This run uses the IHP SG13G2 PDK with a modified .lib file. The gates' delay, capacitance and power values were changed, so the results differ from those of the original IHP SG13G2. The other PDK files (.lef, .gds, wire RC) are unchanged.

File: config.mk
export PLATFORM = ihp-sg13g2
export DESIGN_NAME = regfile_wb_arbiter
export DESIGN_NICKNAME = d
export VERILOG_FILES = /design/src/rtl/regfile_pkg.sv /design/src/rtl/regfile_wb_arbiter_slot.sv /design/src/rtl/regfile_wb_arbiter.sv
export SDC_FILE = /design/constraint.sdc
export NUM_CORES = 1
export LEC_CHECK = 0
export BUFFER_PORTS_ARGS = -buffer_cell sg13g2_buf_2
export CAP_MARGIN = 30
export CORE_AREA = 30 30 192 195
export DETAILED_ROUTE_END_ITERATION = 12
export DIE_AREA = 0 0 222 225
export LIB_FILES = /design/modified/sg13g2_stdcell_typ_1p20V_25C.lib
export PLACE_DENSITY = 0.71
export RECOVER_POWER = 25
export SETUP_SLACK_MARGIN = 0.02
export SKIP_CTS_REPAIR_TIMING = 1
export SLEW_MARGIN = 20
export SYNTH_ARGS = -nofsm -noshare
export SYNTH_HDL_FRONTEND = slang
export SYNTH_HIERARCHICAL = 1
export SYNTH_SLANG_ARGS = --single-unit
File: constraint.sdc
create_clock -name clk -period 5.15 [get_ports clk]
set_clock_uncertainty 0.2 [all_clocks]
set_input_delay 0.7725 -clock clk [delete_from_list [all_inputs] [get_ports clk]]
set_output_delay 0.7725 -clock clk [all_outputs]
set_load 0.05 [all_outputs]
File: src/rtl/regfile_pkg.sv
// Shared constants and types for the register-bank write-back arbiter.
package regfile_pkg;

  localparam int WORD_SIZE = 32;
  localparam int REG_SIZE  = 5;
  localparam int REG_TOTAL = 32;

  typedef logic port_idx_t;

  typedef struct packed {
    logic [REG_SIZE-1:0]  dest;
    logic [WORD_SIZE-1:0] data;
  } wb_req_t;

  function automatic logic [REG_TOTAL-1:0] reg_decode(input logic [REG_SIZE-1:0] r);
    return {{(REG_TOTAL-1){1'b0}}, 1'b1} << r;
  endfunction

endpackage

File: src/rtl/regfile_wb_arbiter_slot.sv
// One-entry write-back holding slot with same-cycle drain/refill and an age flag
// that marks the entry as younger than the one held in the sibling slot.
module wb_slot
  import regfile_pkg::*;
(
  input  logic    clk,
  input  logic    rst,
  input  logic    load,
  input  logic    grant,
  input  logic    other_busy,
  input  logic    other_grant,
  input  wb_req_t req,
  output logic    ready,
  output logic    occupied,
  output logic    age,
  output wb_req_t held
);

  assign ready = !occupied || grant;

  always_ff @(posedge clk or posedge rst) begin
    if (rst) begin
      occupied <= 1'b0;
      age      <= 1'b0;
      held     <= '0;
    end else if (load) begin
      occupied <= 1'b1;
      held     <= req;
      // Younger only if the sibling keeps its entry across this edge.
      age      <= other_busy;
    end else if (grant) begin
      occupied <= 1'b0;
      age      <= 1'b0;
    end else if (other_grant) begin
      age      <= 1'b0;
    end
  end

endmodule

File: src/rtl/regfile_wb_arbiter.sv
// Two-port write-back arbiter feeding the register bank's single write port.
// Define X0_WRITE_DROP_EN to silently discard writes to register 0.
module regfile_wb_arbiter
  import regfile_pkg::*;
(
  input  logic                 clk,
  input  logic                 rst,
  input  logic                 req0_valid,
  output logic                 req0_ready,
  input  logic [REG_SIZE-1:0]  req0_reg,
  input  logic [WORD_SIZE-1:0] req0_data,
  input  logic                 req1_valid,
  output logic                 req1_ready,
  input  logic [REG_SIZE-1:0]  req1_reg,
  input  logic [WORD_SIZE-1:0] req1_data,
  output logic                 RegWrite,
  output logic [REG_SIZE-1:0]  WriteReg,
  output logic [WORD_SIZE-1:0] WriteData,
  output logic [REG_TOTAL-1:0] pending_mask
);

  logic [1:0] valid, ready, load, drop, grant, occ, age;
  wb_req_t    req  [2];
  wb_req_t    held [2];
  port_idx_t  winner;
  logic       rr_ptr;

  assign valid      = {req1_valid, req0_valid};
  assign req[0]     = {req0_reg, req0_data};
  assign req[1]     = {req1_reg, req1_data};
  assign req0_ready = ready[0];
  assign req1_ready = ready[1];

  generate
    for (genvar gi = 0; gi < 2; gi++) begin : g_slot
      localparam int OI = 1 - gi;
`ifdef X0_WRITE_DROP_EN
      assign drop[gi] = (req[gi].dest == '0);
`else
      assign drop[gi] = 1'b0;
`endif
      assign load[gi] = valid[gi] && ready[gi] && !drop[gi];

      wb_slot u_slot (
        .clk         (clk),
        .rst         (rst),
        .load        (load[gi]),
        .grant       (grant[gi]),
        .other_busy  (occ[OI] && !grant[OI]),
        .other_grant (grant[OI]),
        .req         (req[gi]),
        .ready       (ready[gi]),
        .occupied    (occ[gi]),
        .age         (age[gi]),
        .held        (held[gi])
      );
    end
  endgenerate

  // Same destination with differing ages: the younger slot must wait so the
  // bank sees the writes in program order; otherwise round-robin decides.
  always_comb begin
    winner = rr_ptr;
    if (occ == 2'b01) begin
      winner = 1'b0;
    end else if (occ == 2'b10) begin
      winner = 1'b1;
    end else if (held[0].dest == held[1].dest && age[0] != age[1]) begin
      winner = age[0];
    end
    grant[0] = |occ && !winner;
    grant[1] = |occ && winner;
  end

  always_ff @(posedge clk or posedge rst) begin
    if (rst) begin
      RegWrite  <= 1'b0;
      WriteReg  <= '0;
      WriteData <= '0;
      rr_ptr    <= 1'b0;
    end else begin
      RegWrite <= |occ;
      if (|occ) begin
        WriteReg  <= held[winner].dest;
        WriteData <= held[winner].data;
        rr_ptr    <= !winner;
      end
    end
  end

  always_comb begin
    pending_mask = '0;
    for (int i = 0; i < 2; i++) begin
      if (occ[i]) pending_mask |= reg_decode(held[i].dest);
    end
    if (RegWrite) pending_mask |= reg_decode(WriteReg);
  end

endmodule

File: ihp-sg13g2_excerpts/config.mk
# Excerpt of ihp-sg13g2/config.mk
# A value set with ?= is a default, which the design's own settings replace.
export DONT_USE_CELLS += \
sg13g2_lgcp_1 \
sg13g2_sighold \
sg13g2_slgcp_1 \
sg13g2_dfrbp_2
export IO_PLACER_V ?= Metal2
export IO_PLACER_H ?= Metal3
export MIN_ROUTING_LAYER    ?= Metal2
export MAX_ROUTING_LAYER    ?= Metal5
File: ihp-sg13g2_excerpts/tech.lef
# Excerpt of ihp-sg13g2/lef/sg13g2_tech.lef
LAYER Metal1
  TYPE ROUTING ;
  DIRECTION HORIZONTAL ;
  PITCH 0.42 ;
  WIDTH 0.16 ;
END Metal1
LAYER Metal2
  TYPE ROUTING ;
  DIRECTION VERTICAL ;
  PITCH 0.48 ;
  WIDTH 0.20 ;
END Metal2
LAYER Metal3
  TYPE ROUTING ;
  DIRECTION HORIZONTAL ;
  PITCH 0.42 ;
  WIDTH 0.20 ;
END Metal3
LAYER Metal4
  TYPE ROUTING ;
  DIRECTION VERTICAL ;
  PITCH 0.48 ;
  WIDTH 0.20 ;
END Metal4
LAYER Metal5
  TYPE ROUTING ;
  DIRECTION HORIZONTAL ;
  PITCH 0.42 ;
  WIDTH 0.20 ;
END Metal5
# Excerpt of ihp-sg13g2/lef/sg13g2_stdcell.lef
SITE CoreSite
  CLASS CORE ;
  SIZE 0.48 BY 3.78 ;
END CoreSite
File: ihp-sg13g2_excerpts/setRC.tcl
# Excerpt of ihp-sg13g2/setRC.tcl
# kohm/um and pF/um, for estimates until the routed wires are extracted.
set_layer_rc -layer Metal2 -resistance 2.53519E-03 -capacitance 1.69121E-04
set_layer_rc -layer Metal3 -resistance 1.54329E-03 -capacitance 1.82832E-04
set_layer_rc -layer Metal4 -resistance 6.31424E-04 -capacitance 1.66454E-04
set_layer_rc -layer Metal5 -resistance 6.84051E-04 -capacitance 8.57431E-05
set_wire_rc -signal -resistance 2.07259E-03 -capacitance 1.73072E-04
set_wire_rc -clock -resistance 2.48603E-03 -capacitance 1.44812E-04
File: ihp-sg13g2_excerpts/modified/cells.lib
/* modified .lib (not the original values) */
/* An excerpt, not the whole library; the values are the modified ones that the flow read. It holds,
   for a selection of cell families, the type with the most instances after synthesis of run 1. Some
   cells of the worst setup path after layout of run 1 are included. Some of that path's arcs have
   their delay table, with only the index points near the path's slews and loads. Of an arc's
   conditions, only those that set its delay on the path are kept. The other tables are samples, cut
   to their first index points. Everything else is left out. */
/* /design/modified/sg13g2_stdcell_typ_1p20V_25C.lib (modified) */
library (sg13g2_stdcell_typ_1p20V_25C) {
  delay_model : table_lookup;
  capacitive_load_unit (1,pf);
  leakage_power_unit : "1pW";
  time_unit : "1ns";
  voltage_unit : "1V";
  input_threshold_pct_fall : 50;
  input_threshold_pct_rise : 50;
  nom_voltage : 1.2;
  output_threshold_pct_fall : 50;
  output_threshold_pct_rise : 50;
  slew_lower_threshold_pct_fall : 20;
  slew_lower_threshold_pct_rise : 20;
  slew_upper_threshold_pct_fall : 80;
  slew_upper_threshold_pct_rise : 80;
  power_lut_template (POWER_7x7ds1) {
    variable_1 : input_transition_time;
    variable_2 : total_output_net_capacitance;
  }
  lu_table_template (TIMING_DELAY_7x7ds1) {
    variable_1 : input_net_transition;
    variable_2 : total_output_net_capacitance;
  }
  power_lut_template (passive_POWER_7x1ds1) {
    variable_1 : input_transition_time;
  }
  cell (sg13g2_a21oi_1) {
    area : 9.072;
    cell_leakage_power : 106.464;
    pin (Y) {
      direction : "output";
      function : "!((A1*A2)+B1)";
      internal_power () {
        related_pin : "B1";
        rise_power (POWER_7x7ds1) {
          index_1 ("0.0186, 0.0966, 0.174");
          index_2 ("0.001, 0.0234, 0.039");
          values ( \
            "0.00284417, 0.00341164, 0.00335929", \
            "0.00276878, 0.00309601, 0.00315693", \
            "0.00296408, 0.00299893, 0.00307439" \
          );
        }
      }
    }
    pin (A1) {
      direction : "input";
      capacitance : 0.00415921;
    }
    pin (A2) {
      direction : "input";
      capacitance : 0.0042083;
    }
    pin (B1) {
      direction : "input";
      capacitance : 0.00397204;
    }
  }
  cell (sg13g2_a221oi_1) {
    area : 14.5152;
    pin (Y) {
      direction : "output";
      function : "!((A1*A2)+(B1*B2)+C1)";
      timing () {
        related_pin : "A1";
        timing_sense : negative_unate;
        timing_type : combinational;
        when : "(A2 * B1 * !B2 * !C1)";
        cell_rise (TIMING_DELAY_7x7ds1) {
          index_1 ("0.0966, 0.174");
          index_2 ("0.001, 0.0234, 0.039");
          values ( \
            "0.144597, 0.361446, 0.509013", \
            "0.165648, 0.386006, 0.533886" \
          );
        }
      }
    }
    pin (A1) {
      direction : "input";
      capacitance : 0.00409384;
    }
    pin (A2) {
      direction : "input";
      capacitance : 0.00414341;
    }
    pin (B1) {
      direction : "input";
      capacitance : 0.00403585;
    }
    pin (B2) {
      direction : "input";
      capacitance : 0.00416841;
    }
    pin (C1) {
      direction : "input";
      capacitance : 0.00394114;
    }
  }
  cell (sg13g2_and2_1) {
    area : 9.072;
    cell_leakage_power : 178.893;
    pin (X) {
      direction : "output";
      function : "(A*B)";
      timing () {
        related_pin : "A";
        timing_sense : positive_unate;
        timing_type : combinational;
        cell_rise (TIMING_DELAY_7x7ds1) {
          index_1 ("0.0186, 0.0966");
          index_2 ("0.001, 0.0234, 0.039");
          values ( \
            "0.0649715, 0.13238, 0.175209", \
            "0.0965175, 0.16488, 0.207635" \
          );
        }
      }
    }
    pin (A) {
      direction : "input";
      capacitance : 0.00246628;
    }
    pin (B) {
      direction : "input";
      capacitance : 0.00246004;
    }
  }
  cell (sg13g2_buf_1) {
    area : 7.2576;
    cell_leakage_power : 88.2536;
    pin (X) {
      direction : "output";
      function : "A";
      timing () {
        related_pin : "A";
        timing_sense : positive_unate;
        timing_type : combinational;
        cell_rise (TIMING_DELAY_7x7ds1) {
          index_1 ("0.0186, 0.0966, 0.174, 0.3294");
          index_2 ("0.001, 0.0234, 0.039, 0.0648");
          values ( \
            "0.0482099, 0.111856, 0.154124, 0.223894", \
            "0.0804851, 0.144751, 0.187089, 0.256749", \
            "0.100674, 0.165656, 0.207913, 0.277691", \
            "0.128921, 0.196623, 0.2388, 0.308263" \
          );
        }
      }
    }
    pin (A) {
      direction : "input";
      capacitance : 0.00307821;
    }
  }
  cell (sg13g2_buf_2) {
    area : 9.072;
    pin (X) {
      direction : "output";
      function : "A";
      timing () {
        related_pin : "A";
        timing_sense : positive_unate;
        timing_type : combinational;
        cell_rise (TIMING_DELAY_7x7ds1) {
          index_1 ("0.0186, 0.0966");
          index_2 ("0.001, 0.0468, 0.078");
          values ( \
            "0.0543863, 0.122416, 0.164868", \
            "0.0907031, 0.159781, 0.202187" \
          );
        }
      }
    }
    pin (A) {
      direction : "input";
      capacitance : 0.00356219;
    }
  }
  cell (sg13g2_dfrbpq_1) {
    area : 48.9888;
    cell_leakage_power : 474.78;
    pin (Q) {
      direction : "output";
      function : "IQ";
      timing () {
        related_pin : "CLK";
        timing_sense : non_unate;
        timing_type : rising_edge;
        cell_rise (TIMING_DELAY_7x7ds1) {
          index_1 ("0.0186, 0.0966");
          index_2 ("0.001, 0.0234");
          values ( \
            "0.0875347, 0.124071", \
            "0.108574, 0.145433" \
          );
        }
      }
    }
    pin (CLK) {
      direction : "input";
      capacitance : 0.00301895;
      internal_power () {
        rise_power (passive_POWER_7x1ds1) {
          index_1 ("0.0186, 0.0966");
          values ( \
            "0.0109363, 0.0105539" \
          );
        }
      }
    }
    pin (D) {
      direction : "input";
      capacitance : 0.00154739;
    }
    pin (RESET_B) {
      direction : "input";
      capacitance : 0.00554446;
    }
    ff (IQ,IQN) {
      clear : "RESET_B'";
      clocked_on : "CLK";
      next_state : "D";
    }
  }
  cell (sg13g2_inv_1) {
    area : 5.4432;
    cell_leakage_power : 45.9923;
    pin (Y) {
      direction : "output";
      function : "!(A)";
      timing () {
        related_pin : "A";
        timing_sense : negative_unate;
        timing_type : combinational;
        cell_rise (TIMING_DELAY_7x7ds1) {
          index_1 ("0.0186, 0.0966");
          index_2 ("0.001, 0.0234");
          values ( \
            "0.0156292, 0.0645216", \
            "0.0302734, 0.096808" \
          );
        }
      }
    }
    pin (A) {
      direction : "input";
      capacitance : 0.00346961;
    }
  }
  cell (sg13g2_mux2_1) {
    area : 18.144;
    cell_leakage_power : 315.314;
    pin (X) {
      direction : "output";
      function : "(!S*A0)+(S*A1)";
      timing () {
        related_pin : "A0";
        timing_sense : positive_unate;
        timing_type : combinational;
        cell_rise (TIMING_DELAY_7x7ds1) {
          index_1 ("0.0186, 0.0966, 0.174");
          index_2 ("0.001, 0.0234, 0.039");
          values ( \
            "0.0676534, 0.128128, 0.16614", \
            "0.0980647, 0.158824, 0.196918", \
            "0.118759, 0.180283, 0.2185" \
          );
        }
      }
      internal_power () {
        related_pin : "S";
        rise_power (POWER_7x7ds1) {
          index_1 ("0.0186, 0.0966, 0.174");
          index_2 ("0.001, 0.0234, 0.039");
          values ( \
            "0.00698911, 0.00728217, 0.00730335", \
            "0.00691878, 0.00719698, 0.00724195", \
            "0.00689476, 0.00711844, 0.00716587" \
          );
        }
      }
    }
    pin (A0) {
      direction : "input";
      capacitance : 0.00316983;
    }
    pin (A1) {
      direction : "input";
      capacitance : 0.00328846;
    }
    pin (S) {
      direction : "input";
      capacitance : 0.00575735;
    }
  }
  cell (sg13g2_nand2_1) {
    area : 7.2576;
    cell_leakage_power : 87.7452;
    pin (Y) {
      direction : "output";
      function : "!(A*B)";
    }
    pin (A) {
      direction : "input";
      capacitance : 0.00288593;
    }
    pin (B) {
      direction : "input";
      capacitance : 0.00297812;
    }
  }
  cell (sg13g2_nand4_1) {
    area : 10.8864;
    pin (Y) {
      direction : "output";
      function : "!(A*B*C*D)";
      timing () {
        related_pin : "D";
        timing_sense : negative_unate;
        timing_type : combinational;
        cell_fall (TIMING_DELAY_7x7ds1) {
          index_1 ("0.0186, 0.0966, 0.174, 0.3294");
          index_2 ("0.001, 0.0234");
          values ( \
            "0.0788085, 0.247845", \
            "0.103354, 0.275486", \
            "0.120175, 0.297764", \
            "0.144865, 0.336314" \
          );
        }
      }
    }
    pin (A) {
      direction : "input";
      capacitance : 0.00287103;
    }
    pin (B) {
      direction : "input";
      capacitance : 0.00301034;
    }
    pin (C) {
      direction : "input";
      capacitance : 0.00302907;
    }
    pin (D) {
      direction : "input";
      capacitance : 0.00299934;
    }
  }
  cell (sg13g2_nor2_1) {
    area : 7.2576;
    cell_leakage_power : 91.2159;
    pin (Y) {
      direction : "output";
      function : "!(A+B)";
    }
    pin (A) {
      direction : "input";
      capacitance : 0.00337515;
    }
    pin (B) {
      direction : "input";
      capacitance : 0.00324016;
    }
  }
  cell (sg13g2_nor4_2) {
    area : 21.7728;
    pin (Y) {
      direction : "output";
      function : "!(A+B+C+D)";
      timing () {
        related_pin : "A";
        timing_sense : negative_unate;
        timing_type : combinational;
        cell_rise (TIMING_DELAY_7x7ds1) {
          index_1 ("0.0186, 0.0966");
          index_2 ("0.001, 0.0468");
          values ( \
            "0.105644, 0.366808", \
            "0.129827, 0.391514" \
          );
        }
      }
    }
    pin (A) {
      direction : "input";
      capacitance : 0.00639236;
    }
    pin (B) {
      direction : "input";
      capacitance : 0.00634605;
    }
    pin (C) {
      direction : "input";
      capacitance : 0.00629599;
    }
    pin (D) {
      direction : "input";
      capacitance : 0.00614271;
    }
  }
  cell (sg13g2_o21ai_1) {
    area : 9.072;
    cell_leakage_power : 92.4472;
    pin (Y) {
      direction : "output";
      function : "!((A1+A2)*B1)";
      timing () {
        related_pin : "A1";
        timing_sense : negative_unate;
        timing_type : combinational;
        cell_rise (TIMING_DELAY_7x7ds1) {
          index_1 ("0.0186, 0.0966, 0.174");
          index_2 ("0.001, 0.0234, 0.039");
          values ( \
            "0.0401049, 0.134176, 0.19859", \
            "0.057209, 0.153619, 0.218203", \
            "0.0683304, 0.170259, 0.235079" \
          );
        }
      }
    }
    pin (A1) {
      direction : "input";
      capacitance : 0.00333783;
    }
    pin (A2) {
      direction : "input";
      capacitance : 0.00330719;
    }
    pin (B1) {
      direction : "input";
      capacitance : 0.00317753;
    }
  }
  cell (sg13g2_or2_1) {
    area : 9.072;
    cell_leakage_power : 126.385;
    pin (X) {
      direction : "output";
      function : "(A+B)";
      timing () {
        related_pin : "A";
        timing_sense : positive_unate;
        timing_type : combinational;
        cell_rise (TIMING_DELAY_7x7ds1) {
          index_1 ("0.0186, 0.0966, 0.174");
          index_2 ("0.001, 0.0234");
          values ( \
            "0.0580577, 0.126011", \
            "0.0963363, 0.164829", \
            "0.121022, 0.19041" \
          );
        }
      }
    }
    pin (A) {
      direction : "input";
      capacitance : 0.00234531;
    }
    pin (B) {
      direction : "input";
      capacitance : 0.00218226;
    }
  }
  cell (sg13g2_xnor2_1) {
    area : 14.5152;
    cell_leakage_power : 130.494;
    pin (Y) {
      direction : "output";
      function : "!(A^B)";
      timing () {
        related_pin : "A";
        timing_sense : non_unate;
        timing_type : combinational;
        cell_rise (TIMING_DELAY_7x7ds1) {
          index_1 ("0.0186, 0.0966");
          index_2 ("0.001, 0.0234, 0.039");
          values ( \
            "0.0587478, 0.201328, 0.298455", \
            "0.0884928, 0.23607, 0.333589" \
          );
        }
      }
    }
    pin (A) {
      direction : "input";
      capacitance : 0.00584666;
    }
    pin (B) {
      direction : "input";
      capacitance : 0.00529184;
    }
  }
}
(results with the modified .lib)
Word-level counts from Yosys, hierarchy flattened:

Cells that the tools add are included.

* flip-flop bits (word level): 117
* latch bits: 0
* bits in writable memories: 0
* memory bits (read-only): 0
* input bits: 78
* output and inout bits: 72
* logic and storage cells: 59
* memories kept: 0

* $add $sub $neg: 0
* multipliers: 0
* div/mod/pow operators: 0
* order comparisons: 1
* equality and inequality tests: 4
* shift operators: 3
* mux-type cells: 17
* bitwise logic cells: 3
* reductions and logical operators: 19

Operators by type and width (count)
* 37-bit two-way mux: 3
* 32-bit two-way mux: 3
* 1-bit by 5-bit << shifter with 32-bit output (first input constant): 3
* 32-bit bitwise OR: 2
* 1-bit two-way mux: 11
* 1-bit logical AND: 7
* 3-bit nonzero test: 2
* 5-bit == test: 1
* 1-bit logical NOT: 5
* 2-bit nonzero test: 2
* 2-bit by 1-bit == test with 1-bit output (second input constant): 1
* 2-bit == test (second input constant): 1
* 2-bit >= comparator (second input constant): 1
* 1-bit logical OR: 2
* 1-bit NOT with 2-bit output: 1
* 2-bit OR reduction: 1
* 1-bit != test: 1

Depth between registers and ports, before layout:

Gate-level depths: netlist of run 1.

* depth in word-level cells: 10
* mapped depth: 14

Cells and area by module:

Netlist of run 1, hierarchy kept.

Modules (own cells, without submodules)
* regfile_wb_arbiter: times used 1, cells an instance 425, area an instance 5934.0 µm², seq. area each 1910.6 µm²
* wb_slot: times used 2, cells an instance 88, area an instance 2796.0 µm², seq. area each 1910.6 µm²

Worst setup path before layout of run 1:

No wires, ideal clock.

* path kind: register to output
* from: register g_slot[1].u_slot/held[32] (netlist name)
* to: output req0_ready
* arrival: 1.355 ns
* data required time: 4.178 ns
* setup slack: 2.823 ns
* cell stages (with the launch flop): 10
* buffers on the path: 3
* path through: dfrbpq_1 buf_8 nor2b_1 nor4_2 nand4_1 a221oi_1 buf_4 buf_8 nor2_1 nand2b_1

* word-level cells in the longest chain between the ends: 8

Ends and longest elaborated chain
* 5-bit == test: RTL line regfile_wb_arbiter.sv:68 `end else if (held[0].dest == held[1].dest && age[0] != age[1]) begin`
* 1-bit logical AND: RTL line regfile_wb_arbiter.sv:68
* 1-bit two-way mux: RTL line regfile_wb_arbiter.sv:68
* 1-bit two-way mux: RTL line regfile_wb_arbiter.sv:66 `end else if (occ == 2'b10) begin`
* 1-bit two-way mux: RTL line regfile_wb_arbiter.sv:64 `if (occ == 2'b01) begin`
* 1-bit logical NOT: RTL line regfile_wb_arbiter.sv:71 `grant[0] = |occ && !winner;`
* 1-bit logical AND: RTL line regfile_wb_arbiter.sv:71
* net grant[0]: RTL line regfile_wb_arbiter.sv:22 `logic [1:0] valid, ready, load, drop, grant, occ, age;`
* 1-bit logical OR: RTL line regfile_wb_arbiter_slot.sv:19 `assign ready = !occupied || grant;`
* end, declared: RTL line regfile_wb_arbiter.sv:9 `output logic req0_ready,`

The timed path passes the listed nets, and every way through them passes these cells.

Final worst setup path of run 1:

* from: register g_slot[1].u_slot/held[32] (netlist name)
* to: output req1_ready

* word-level cells in the longest chain between the ends: 7

Ends and longest elaborated chain
* 5-bit == test: RTL line regfile_wb_arbiter.sv:68
* 1-bit logical AND: RTL line regfile_wb_arbiter.sv:68
* 1-bit two-way mux: RTL line regfile_wb_arbiter.sv:68
* 1-bit two-way mux: RTL line regfile_wb_arbiter.sv:66
* 1-bit two-way mux: RTL line regfile_wb_arbiter.sv:64
* 1-bit logical AND: RTL line regfile_wb_arbiter.sv:72 `grant[1] = |occ && winner;`
* 1-bit logical OR: RTL line regfile_wb_arbiter_slot.sv:19
* end, declared: RTL line regfile_wb_arbiter.sv:13 `output logic req1_ready,`

Every way passes these cells.

Cells and area after synthesis of run 1, for the excerpt's cell types:

Instances and area
* dfrbpq_1: count 117, total area 5731.7 µm²
* mux2_1: count 91, total area 1651.1 µm²
* nand2_1: count 52, total area 377.4 µm²
* nor2_1: count 47, total area 341.1 µm²
* a21oi_1: count 44, total area 399.2 µm²
* buf_1: count 23, total area 166.9 µm²
* and2_1: count 15, total area 136.1 µm²
* o21ai_1: count 10, total area 90.7 µm²
* nand4_1: count 9, total area 98.0 µm²
* inv_1: count 9, total area 49.0 µm²
* buf_2: count 3, total area 27.2 µm²
* nor4_2: count 2, total area 43.5 µm²
* or2_1: count 2, total area 18.1 µm²
* a221oi_1: count 1, total area 14.5 µm²
* xnor2_1: count 1, total area 14.5 µm²
* types not in the excerpt (14): count 175, total area 2366.9 µm²
* all cells: count 601, total area 11526.0 µm²

Cell delays on the worst setup path of the routed design of run 1:

Loads are pin plus wire capacitance. Wire resistance can move a delay away from a plain table lookup.

* path kind: register to output
* launch clock arrival: 0.3928 ns

Arc by arc
* dfrbpq_1: pins CLK -> Q, transitions rise -> rise, wire delay to the input 0.0000 ns, input slew 0.0225 ns, fanout 3, load capacitance 0.0137 pF, arc delay 0.1093 ns, arrival at the output 0.5021 ns
* buf_1: pins A -> X, transitions rise -> rise, wire delay to the input 0.0001 ns, input slew 0.0360 ns, fanout 8, load capacitance 0.0375 pF, arc delay 0.1570 ns, arrival at the output 0.6592 ns
* nor2b_1: pins A -> Y, transitions rise -> fall, wire delay to the input 0.0003 ns, input slew 0.1532 ns, fanout 1, load capacitance 0.0075 pF, arc delay 0.0745 ns, arrival at the output 0.7340 ns
* nor4_2: pins A -> Y, transitions fall -> rise, wire delay to the input 0.0001 ns, input slew 0.0506 ns, fanout 2, load capacitance 0.0113 pF, arc delay 0.1742 ns, arrival at the output 0.9083 ns
* nand4_1: pins D -> Y, transitions rise -> fall, wire delay to the input 0.0002 ns, input slew 0.1449 ns, fanout 3, load capacitance 0.0133 pF, arc delay 0.2100 ns, arrival at the output 1.1185 ns
* a221oi_1: pins A1 -> Y, transitions fall -> rise, wire delay to the input 0.0001 ns, input slew 0.1698 ns, fanout 3, load capacitance 0.0130 pF, arc delay 0.2821 ns, arrival at the output 1.4007 ns
* buf_1: pins A -> X, transitions rise -> rise, wire delay to the input 0.0001 ns, input slew 0.2370 ns, fanout 8, load capacitance 0.0350 pF, arc delay 0.2093 ns, arrival at the output 1.6101 ns
* nand2b_1: pins A_N -> Y, transitions rise -> rise, wire delay to the input 0.0003 ns, input slew 0.1444 ns, fanout 3, load capacitance 0.0144 pF, arc delay 0.1311 ns, arrival at the output 1.7415 ns
* buf_2: pins A -> X, transitions rise -> rise, wire delay to the input 0.0002 ns, input slew 0.0738 ns, fanout 1, load capacitance 0.0608 pF, arc delay 0.1666 ns, arrival at the output 1.9083 ns

* arrival: 1.9104 ns
* data required time: 4.1775 ns
* setup slack: 2.2672 ns

(results with the modified .lib)
==> results.sh, run 1 <==
export IMPL_holdPathStages=1
export IMPL_grtUsageTotal_pct=7.20
export IMPL_core_area_um2=26300
export IMPL_mappedNetlistNets=679
export IMPL_cts_num_sinks=117
export IMPL_start_kind="flop"
export IMPL_cts_tree="built"
export IMPL_leakagePower_uw=0.826
export IMPL_crit_path_top_delay_cell="a221oi_1"
export IMPL_drive_gt1_share_pct=30.9
export IMPL_htree_levels=5
export IMPL_period_minus_slack_ns=2.88
export IMPL_ys_ff_latch=117
export IMPL_p_sw_uw=2000
export IMPL_placed_cells=766
export IMPL_post_drt_wl_per_cell_um=33.1
export IMPL_areaGrowthSynthToFinish_pct=23.1
export IMPL_nets=895
export IMPL_crit_top_cell="buf_1"
export IMPL_die_width_um=222
export IMPL_grt_overflow=0
export IMPL_path_cells="buf_1 > nor2b_1 > nor4_2 > nand4_1 > a221oi_1 > buf_1 > nand2b_1 > buf_2"
export IMPL_drtAntennaViolNets=0
export IMPL_ir_drop_mv=22.6
export IMPL_num_io_pins=150
export IMPL_tightest_slew_ns=0.402
export IMPL_cts_root_buf="buf_8"
export IMPL_final_cells=826
export IMPL_wl_metal3_um=13100
export IMPL_fin_tns_setup_ns=0
export IMPL_combPwrFrac_pct=38.7
export IMPL_timing_hold_ws_ns=0.00526
export IMPL_clkTransAtPathRegs_ns=0.02
export IMPL_slowest_delay_ns=0.28
export IMPL_drv_fanout=1
export IMPL_wl_metal2_um=13500
export IMPL_violations="max-fanout violations"
export IMPL_initial_utilization_pct=43.8
export IMPL_drt_drc_violations_left=0
export IMPL_num_vias=5280
export IMPL_antenna_cells=0
export IMPL_switching_share_pct=37.7
export IMPL_ys_warn_count=5
export IMPL_cp_arrival_ns=1.91
export IMPL_cts_buffers=49
export IMPL_maxSlewHeadroom_pct=84.0
export IMPL_synth_seq_area_share_pct=49.7
export IMPL_cp_end_kind="output pin"
export IMPL_syn_cell_area_um2=11500
export IMPL_die_h_um=225
export IMPL_powerDensity_nw_per_um2=375
export IMPL_drv_cap=0
export IMPL_p_seq_share_pct=39.7
export IMPL_grt_start_max_net_pins=17
export IMPL_hp_class="flop to flop"
export IMPL_reg2reg_slack_ns=2.45
export IMPL_grt_pass1_wl_um=40900
export IMPL_min_period_over_period_pct=56.0
export IMPL_p_int_uw=3310
export IMPL_reg2reg_depth=12
export IMPL_viasPerCell=6.39
export IMPL_rsz0062_at_grt="false"
export IMPL_setup_violations=0
export IMPL_wl_metal4_um=710
export IMPL_fmax_mhz=347
export IMPL_path_max_fanout=8
export IMPL_first_global_vias=5618
export IMPL_r2r_start="g_slot[1].u_slot/held[32]$_DFFE_PP0P_"
export IMPL_syn_mean_instance_area_um2=19.2
export IMPL_clock_latency_ns=0.40
export IMPL_slew_violations=0
export IMPL_fillers=1405
export IMPL_die_area_um2=50000
export IMPL_clk_path_buf_depth=3
export IMPL_synth_cells=601
export IMPL_hold_violations=0
export IMPL_dp_hpwl_um=21800
export IMPL_yosys_cell_types_count=29
export IMPL_status="finished, violations left"
export IMPL_grt_antenna_before_repair=0
export IMPL_nWellTaps=0
export IMPL_routed_wl_um=27300
export IMPL_worstPathRequired_ns=4.18
export IMPL_first_pass_iters=4
export IMPL_path_class="flop to output pin"
export IMPL_pwr_share_clk_pct=21.6
export IMPL_hold_end="g_slot[0].u_slot/held[23]$_DFFE_PP0P_"
export IMPL_io_buffer_count=149
export IMPL_drt_iter0_markers=292
export IMPL_place_gp_congestion=0.584
export IMPL_num_rows=43
export IMPL_min_delay_start="g_slot[0].u_slot/held[23]$_DFFE_PP0P_"
export IMPL_r2r_end="g_slot[1].u_slot/held[26]$_DFFE_PP0P_"
## layout make-up
cell class	instances	area (µm²)	area share, %
multi-input cells	427	5010	35.3
clock buffers	60	1580	11.2
repair buffers	213	1810	12.8
inverters	9	49.0	0.345
flip-flops and latches	117	5730	40.4
## per-layer routing
| metal | share of wire (%) | vias to the layer above | global-route usage, % |
|---|---|---|---|
| Metal1 | - | 2633 | - |
| Metal4 | 2.6 | 10 | 0.0172 |
| Metal3 | 48 | 165 | 12.4 |
| Metal5 | 0.17 | - | 0 |
| Metal2 | 49 | 2472 | 16.7 |
## flip-flops by register name, indices dropped and copies added, names as in the netlist
| register | flops |
|---|---|
| g_slot.u_slot/occupied | 2 |
| WriteReg | 5 |
| rr_ptr | 1 |
| g_slot.u_slot/age | 2 |
| RegWrite | 1 |
| g_slot.u_slot/held | 74 |
| WriteData | 32 |
## cell families after synthesis
kind of cell / Yosys count / synth area share, %
compound gates: 111 / 10.7
mux: 109 / 17.4
flops: 117 / 49.7
buf+inv: 57 / 6.78
xor+xnor: 1 / 0.126
simple gates: 206 / 15.2
## critical path, delay by kind of cell (launching register included)
kind / cells / cell delay, ns
AND/OR/NAND/NOR: 4 / 0.58
buffers and inverters: 3 / 0.54
flip-flops: 1 / 0.11
AO/OA/AOI/OAI: 1 / 0.28
## synthesized netlist by cell type, drive strengths merged
master | n | area, µm²
dfrbpq | 117 | 5730
mux2 | 109 | 2010
a21oi | 76 | 864
nor2 | 53 | 406
nand2 | 52 | 377
buf | 48 | 733
nor2b | 30 | 272
a22oi | 23 | 250
nand3 | 20 | 181
nand2b | 16 | 145
and2 | 15 | 136
o21ai | 10 | 90.7
inv | 9 | 49.0
nand4 | 9 | 98.0
and3 | 3 | 38.1
nor3 | 3 | 27.2
nor4 | 2 | 43.5
or2 | 2 | 18.1
a21o | 1 | 12.7
a221oi | 1 | 14.5
nand3b | 1 | 12.7
xnor2 | 1 | 14.5
## worst max path at each step
stage / endpoint / from / slack, ns
finish: req1_ready / g_slot[1].u_slot/held[32]$_DFFE_PP0P_ / 2.27
global route: req1_ready / g_slot[1].u_slot/held[32]$_DFFE_PP0P_ / 2.13
CTS: req1_ready / g_slot[1].u_slot/held[32]$_DFFE_PP0P_ / 2.27
detailed placement: g_slot[1].u_slot/held[21]$_DFFE_PP0P_ / g_slot[1].u_slot/held[32]$_DFFE_PP0P_ / 2.45
global placement: g_slot[1].u_slot/held[25]$_DFFE_PP0P_ / g_slot[1].u_slot/held[32]$_DFFE_PP0P_ / 2.56
floorplan: req0_ready / g_slot[1].u_slot/held[32]$_DFFE_PP0P_ / 2.82
## through the flow
step                setup slack [ns]  instance area, µm²  utilization [%]  power [µW]
floorplan                       2.82               11500                -        3760
global placement                2.56               12600             48.0        4130
detailed placement              2.45               12600             48.0        4180
CTS                             2.27               14200             54.0        5340
global route                    2.13               14200             54.0        5580
finish                          2.27               14200             54.0        5320
## cells in the final DEF, fill, tap and decap left out, types with 15 or more instances in the layout
master,Yosys,final
a21oi_1,44,44
a21oi_2,32,32
a22oi_1,23,23
and2_1,15,15
buf_1,23,76
buf_16,3,16
buf_2,3,148
buf_8,14,33
dfrbpq_1,117,117
mux2_1,91,91
mux2_2,18,18
nand2_1,52,52
nand2b_1,16,16
nand3_1,20,20
nor2_1,47,47
nor2b_1,30,30
## power by group through the flow
stage | clock, µW | sequential [µW] | combinational [µW]
detailed placement | 0 | 2120 | 2060
finish | 1150 | 2110 | 2060
CTS | 1160 | 2120 | 2060
global route | 1210 | 2160 | 2210
floorplan | 0 | 2270 | 1480
global placement | 0 | 2110 | 2020
Power figures use the tool's default switching activity.
==> run 2, diff against run 1 <==
- PLACE_DENSITY: 0.71 -> 0.73
- clock period: 5.15 -> 2.5 ns (I/O delays scaled with it)
(results with the modified .lib)
==> run 2 against run 1 <==
The flow finishes with violations (negative hold slack, max-fanout violations). Worst setup slack worse by 2.1 ns. Sequential power grew 110%. Non-clock buffer count is 82 higher. Cell count grew 9.9%. Power grew 110%. Sequential cell count unchanged. Die area unchanged. Design area increased by 9.3%. Critical path type unchanged. Critical endpoint is now req0_ready. Largest cell class unchanged. Largest power group unchanged. Highest routed layer unchanged.
==> results.sh, run 2 (synthesis results as in run 1) <==
export IMPL_status="finished, violations left"
export IMPL_violations="negative hold slack, max-fanout violations"
export IMPL_min_period_over_period_pct=94.5
export IMPL_drtAntennaViolNets=0
export IMPL_num_rows=43
export IMPL_period_minus_slack_ns=2.36
export IMPL_nWellTaps=0
export IMPL_die_width_um=222
export IMPL_io_buffer_count=149
export IMPL_reg2reg_slack_ns=0.28
export IMPL_nets=977
export IMPL_antenna_cells=0
export IMPL_clock_latency_ns=0.40
export IMPL_drv_fanout=1
export IMPL_drive_gt1_share_pct=29.2
export IMPL_leakagePower_uw=0.774
export IMPL_routed_wl_um=29100
export IMPL_reg_largest_list="g_slot.u_slot/held: 74 flops, WriteData: 32 flops, WriteReg: 5 flops"
export IMPL_fin_tns_setup_ns=0
export IMPL_path_cells="nor2b_1 > nor4_2 > nand4_1 > a221oi_1 > buf_2 > nor2_1 > nand2b_1 > buf_2"
export IMPL_cp_end_kind="output pin"
export IMPL_grt_pass1_wl_um=40100
export IMPL_grt_overflow=0
export IMPL_cp_arrival_ns=1.79
export IMPL_clk_path_buf_depth=3
export IMPL_clkTransAtPathRegs_ns=0.02
export IMPL_wl_metal3_um=13400
export IMPL_grtUsageTotal_pct=7.12
export IMPL_worstPathRequired_ns=1.92
export IMPL_viasPerCell=6.14
export IMPL_start_kind="flop"
export IMPL_drt_drc_violations_left=0
export IMPL_final_cell_mix="buf_2, dfrbpq_1, mux2_1"
export IMPL_powerDensity_nw_per_um2=716
export IMPL_fmax_mhz=423
export IMPL_highest_layer="Metal5"
export IMPL_path_max_fanout=7
export IMPL_first_global_vias=5470
export IMPL_initial_utilization_pct=43.8
export IMPL_grt_antenna_before_repair=0
export IMPL_wl_metal2_um=14900
export IMPL_num_vias=5575
export IMPL_cts_tree="built"
export IMPL_core_area_um2=26300
export IMPL_wl_metal4_um=808
export IMPL_hp_class="flop to flop"
export IMPL_largest_register_ffs=74
export IMPL_hold_violations=2
export IMPL_crit_top_cell="buf_2"
export IMPL_utilization_pct=59.0
export IMPL_regMostFlops="g_slot.u_slot/held"
export IMPL_crit_path_top_delay_cell="a221oi_1"
export IMPL_tightest_slew_ns=0.394
export IMPL_cts_buffers=49
export IMPL_layout_commonest_cell="buf_2"
export IMPL_first_pass_iters=5
export IMPL_grt_start_max_net_pins=17
export IMPL_die_area_um2=50000
export IMPL_timing_hold_ws_ns=-0.00540
export IMPL_cts_num_sinks=117
export IMPL_die_h_um=225
export IMPL_areaGrowthSynthToFinish_pct=34.5
export IMPL_drv_cap=0
export IMPL_setup_violations=0
export IMPL_cts_root_buf="buf_8"
export IMPL_htree_levels=5
export IMPL_path_class="flop to output pin"
export IMPL_maxSlewHeadroom_pct=84.3
export IMPL_slew_violations=0
export IMPL_drt_iter0_markers=286
export IMPL_ir_drop_mv=7.97
export IMPL_dp_hpwl_um=21500
export IMPL_slowest_delay_ns=0.30
export IMPL_num_io_pins=150
export IMPL_rsz0062_at_grt="false"
export IMPL_place_gp_congestion=0.566
export IMPL_post_drt_wl_per_cell_um=32.1
-- run 2: cell types whose count changed in the layout (fill, tap and decap cells not counted), sizes merged --
cell | before | now
dlygate4sd3 | 0 | 74
buf | 273 | 281
-- run 2: per-stage QoR --
step / area (µm²) / power (µW) / instances / setup slack (ns)
2_1_floorplan: 11500 / 7740 / 601 / 0.386
3_3_place_gp: 12700 / 8540 / 772 / 0.395
3_5_place_dp: 12700 / 8610 / 772 / 0.371
4_1_cts: 14300 / 11000 / 832 / 0.103
5_1_grt: 15500 / 11600 / 908 / 0.0159
6_report: 15500 / 11100 / 908 / 0.138
-- run 2: cell type report --
class / count / area (µm²)
Clock buffer: 60 / 1580
Sequential cell: 117 / 5730
Multi-Input combinational cell: 427 / 5010
Fill cell: 1315 / 10800
Inverter: 9 / 49.0
Timing Repair Buffer: 295 / 3130
-- run 2: path summary, 6_finish.rpt --
kind,start,end,cells after the start
max,g_slot[1].u_slot/held[34]$_DFFE_PP0P_,req0_ready,8
min,g_slot[1].u_slot/age$_DFFE_PP0P_,g_slot[1].u_slot/age$_DFFE_PP0P_,2
max reg2reg,g_slot[1].u_slot/held[34]$_DFFE_PP0P_,WriteData[1]$_DFFE_PP0P_,11
min reg2reg,g_slot[1].u_slot/age$_DFFE_PP0P_,g_slot[1].u_slot/age$_DFFE_PP0P_,2
max in group asynchronous,rst,WriteData[11]$_DFFE_PP0P_,4
min in group asynchronous,rst,g_slot[1].u_slot/held[30]$_DFFE_PP0P_,2
-- run 2: metal layers --
layer	vias to the layer above	track usage, %
Metal1	2789	-
Metal2	2622	16.4
Metal3	160	12.4
Metal4	4	0
Metal5	-	0
-- run 2: worst max-delay path, delay by kind of cell (launching register included) --
family          cells  cell delay (ns)
compound gates      1             0.30
simple gates        5             0.64
flops               1             0.13
buf+inv             2             0.30
-- run 2: where the power goes --
group | internal [µW] | switching (µW)
sequential | 3850 | 517
clock | 1500 | 883
combinational | 1570 | 2790
==> run 3, diff against run 2 <==
- CORE_AREA: 30 30 192 195 -> 30 30 183 186
- DIE_AREA: 0 0 222 225 -> 0 0 213 216
- PLACE_DENSITY: 0.73 -> 0.81
(results with the modified .lib)
==> run 3 against run 2 <==
The run still ends with negative hold slack, max-fanout violations unresolved. Sequential cell count stayed put. Die area is 7.9% lower. Register-to-register slack hardly changed. Worst setup slack better by 0.0072 ns. Maximum frequency is 0.31% higher.
==> results.sh, run 3 (synthesis results as in run 1) <==
export IMPL_status="finished, violations left"
export IMPL_violations="negative hold slack, max-fanout violations"
export IMPL_ir_drop_mv=14.7
export IMPL_pwr_share_clk_pct=21.5
export IMPL_first_pass_iters=5
export IMPL_p_sw_uw=4210
export IMPL_maxSlewHeadroom_pct=83.3
export IMPL_min_period_over_period_pct=94.2
export IMPL_fmax_mhz=425
export IMPL_nets=973
export IMPL_clkTransAtPathRegs_ns=0.02
export IMPL_die_area_um2=46000
export IMPL_regMostFlops="g_slot.u_slot/held"
export IMPL_seq_area_um2=5730
export IMPL_fin_tns_setup_ns=0
export IMPL_die_width_um=213
export IMPL_routed_wl_um=29400
export IMPL_hp_class="flop to flop"
export IMPL_setup_violations=0
export IMPL_grt_pass1_wl_um=39100
export IMPL_timing_hold_ws_ns=-0.00454
export IMPL_num_vias=5638
export IMPL_areaGrowthSynthToFinish_pct=33.7
export IMPL_path_max_fanout=8
export IMPL_htree_levels=5
export IMPL_antenna_cells=0
export IMPL_io_buffer_count=149
export IMPL_combPwrFrac_pct=39.0
export IMPL_clk_path_buf_depth=3
export IMPL_leakagePower_uw=0.625
export IMPL_initial_utilization_pct=48.7
export IMPL_drive_gt1_share_pct=26.2
export IMPL_grt_antenna_before_repair=0
export IMPL_start_kind="flop"
export IMPL_worstPathRequired_ns=1.92
export IMPL_tightest_slew_ns=0.418
export IMPL_final_cells=904
export IMPL_largest_register_ffs=74
export IMPL_placed_cells=767
export IMPL_powerDensity_nw_per_um2=719
export IMPL_fillers=1089
export IMPL_drv_cap=0
export IMPL_viasPerCell=6.24
export IMPL_slowest_delay_ns=0.23
export IMPL_switching_share_pct=38.0
export IMPL_rsz0062_at_grt="false"
export IMPL_drv_fanout=1
export IMPL_drt_iter0_markers=408
export IMPL_grt_overflow=0
export IMPL_crit_path_top_delay_cell="nand4_1"
export IMPL_cp_arrival_ns=1.78
export IMPL_cts_root_buf="buf_8"
export IMPL_multi_input_area_um2=5010
export IMPL_pre_cts_slack_ns=0.327
export IMPL_p_seq_share_pct=39.5
export IMPL_final_cell_mix="buf_2, dfrbpq_1, buf_1"
export IMPL_die_h_um=216
export IMPL_slew_violations=0
export IMPL_first_global_vias=5309
export IMPL_nWellTaps=0
export IMPL_cts_num_sinks=117
export IMPL_clock_latency_ns=0.40
export IMPL_layout_commonest_cell="buf_2"
export IMPL_num_io_pins=150
export IMPL_path_cells="nor2b_1 > nor4_2 > nand4_1 > a221oi_1 > buf_2 > nor2_1 > nand2b_1 > buf_2"
export IMPL_dp_hpwl_um=20700
export IMPL_drt_drc_violations_left=0
export IMPL_p_int_uw=6860
export IMPL_period_minus_slack_ns=2.35
export IMPL_place_gp_congestion=0.573
export IMPL_num_rows=41
export IMPL_cts_buffers=49
export IMPL_reg_largest_list="g_slot.u_slot/held: 74 flops, WriteData: 32 flops, WriteReg: 5 flops"
export IMPL_setup_ws_ns=0.145
export IMPL_post_drt_wl_per_cell_um=32.6
export IMPL_drtAntennaViolNets=0
export IMPL_hold_violations=1
export IMPL_cts_tree="built"
export IMPL_core_area_um2=23700
export IMPL_grtUsageTotal_pct=7.52
export IMPL_crit_top_cell="buf_2"
export IMPL_path_class="flop to output pin"
export IMPL_cp_end_kind="output pin"
export IMPL_grt_start_max_net_pins=17
run 3: layout make-up:
| cell class | instances | area share (%) |
|---|---|---|
| Sequential cell | 117 | 37.2 |
| Timing Repair Buffer | 291 | 19.7 |
| Multi-Input combinational cell | 427 | 32.5 |
| Clock buffer | 60 | 10.3 |
| Inverter | 9 | 0.318 |
run 3: power groups by stage:
stage	clock [µW]	combinational, µW	sequential (µW)
floorplan	0	3060	4690
global placement	0	4150	4340
detailed placement	0	4220	4360
CTS	2380	4240	4360
global route	2490	4610	4460
finish	2390	4320	4370
run 3: worst paths after layout:
path	from	end	slack [ns]	cells past startpoint
worst min-delay path	g_slot[1].u_slot/age$_DFFE_PP0P_	g_slot[1].u_slot/age$_DFFE_PP0P_	-0.005	2
worst min register to register	g_slot[1].u_slot/age$_DFFE_PP0P_	g_slot[1].u_slot/age$_DFFE_PP0P_	-0.005	2
max in group asynchronous	rst	g_slot[0].u_slot/held[29]$_DFFE_PP0P_	1.12	5
worst max register to register	g_slot[0].u_slot/held[34]$_DFFE_PP0P_	g_slot[1].u_slot/held[2]$_DFFE_PP0P_	0.27	10
worst max-delay path	g_slot[0].u_slot/held[34]$_DFFE_PP0P_	req0_ready	0.15	8
min in group asynchronous	rst	WriteData[11]$_DFFE_PP0P_	0.37	3
run 3: metal layers:
metal | global-route usage [%] | part of all wire, % | vias up | routed length (µm)
Metal5 | 0 | 0.051 | - | 15
Metal4 | 0.0838 | 3.5 | 4 | 1030
Metal3 | 12.9 | 44 | 204 | 13100
Metal2 | 17.6 | 52 | 2648 | 15300
Metal1 | - | - | 2782 | -
run 3: per-stage QoR:
step | cell area [µm²] | utilization (%) | total power [µW] | hold slack, ns
floorplan | 11500 | - | 7740 | -0.0250
global placement | 12600 | 53.4 | 8490 | -0.0156
detailed placement | 12600 | 53.4 | 8580 | -0.0144
CTS | 14200 | 60.1 | 11000 | -0.0935
global route | 15400 | 65.1 | 11600 | 0.00987
finish | 15400 | 65.1 | 11100 | -0.00454
run 3: critical path: cells and delay by family, from the launching register on:
kind	cells	cell delay, ns
AND/OR/NAND/NOR	5	0.70
buffers and inverters	2	0.31
flip-flops	1	0.14
AO/OA/AOI/OAI	1	0.23
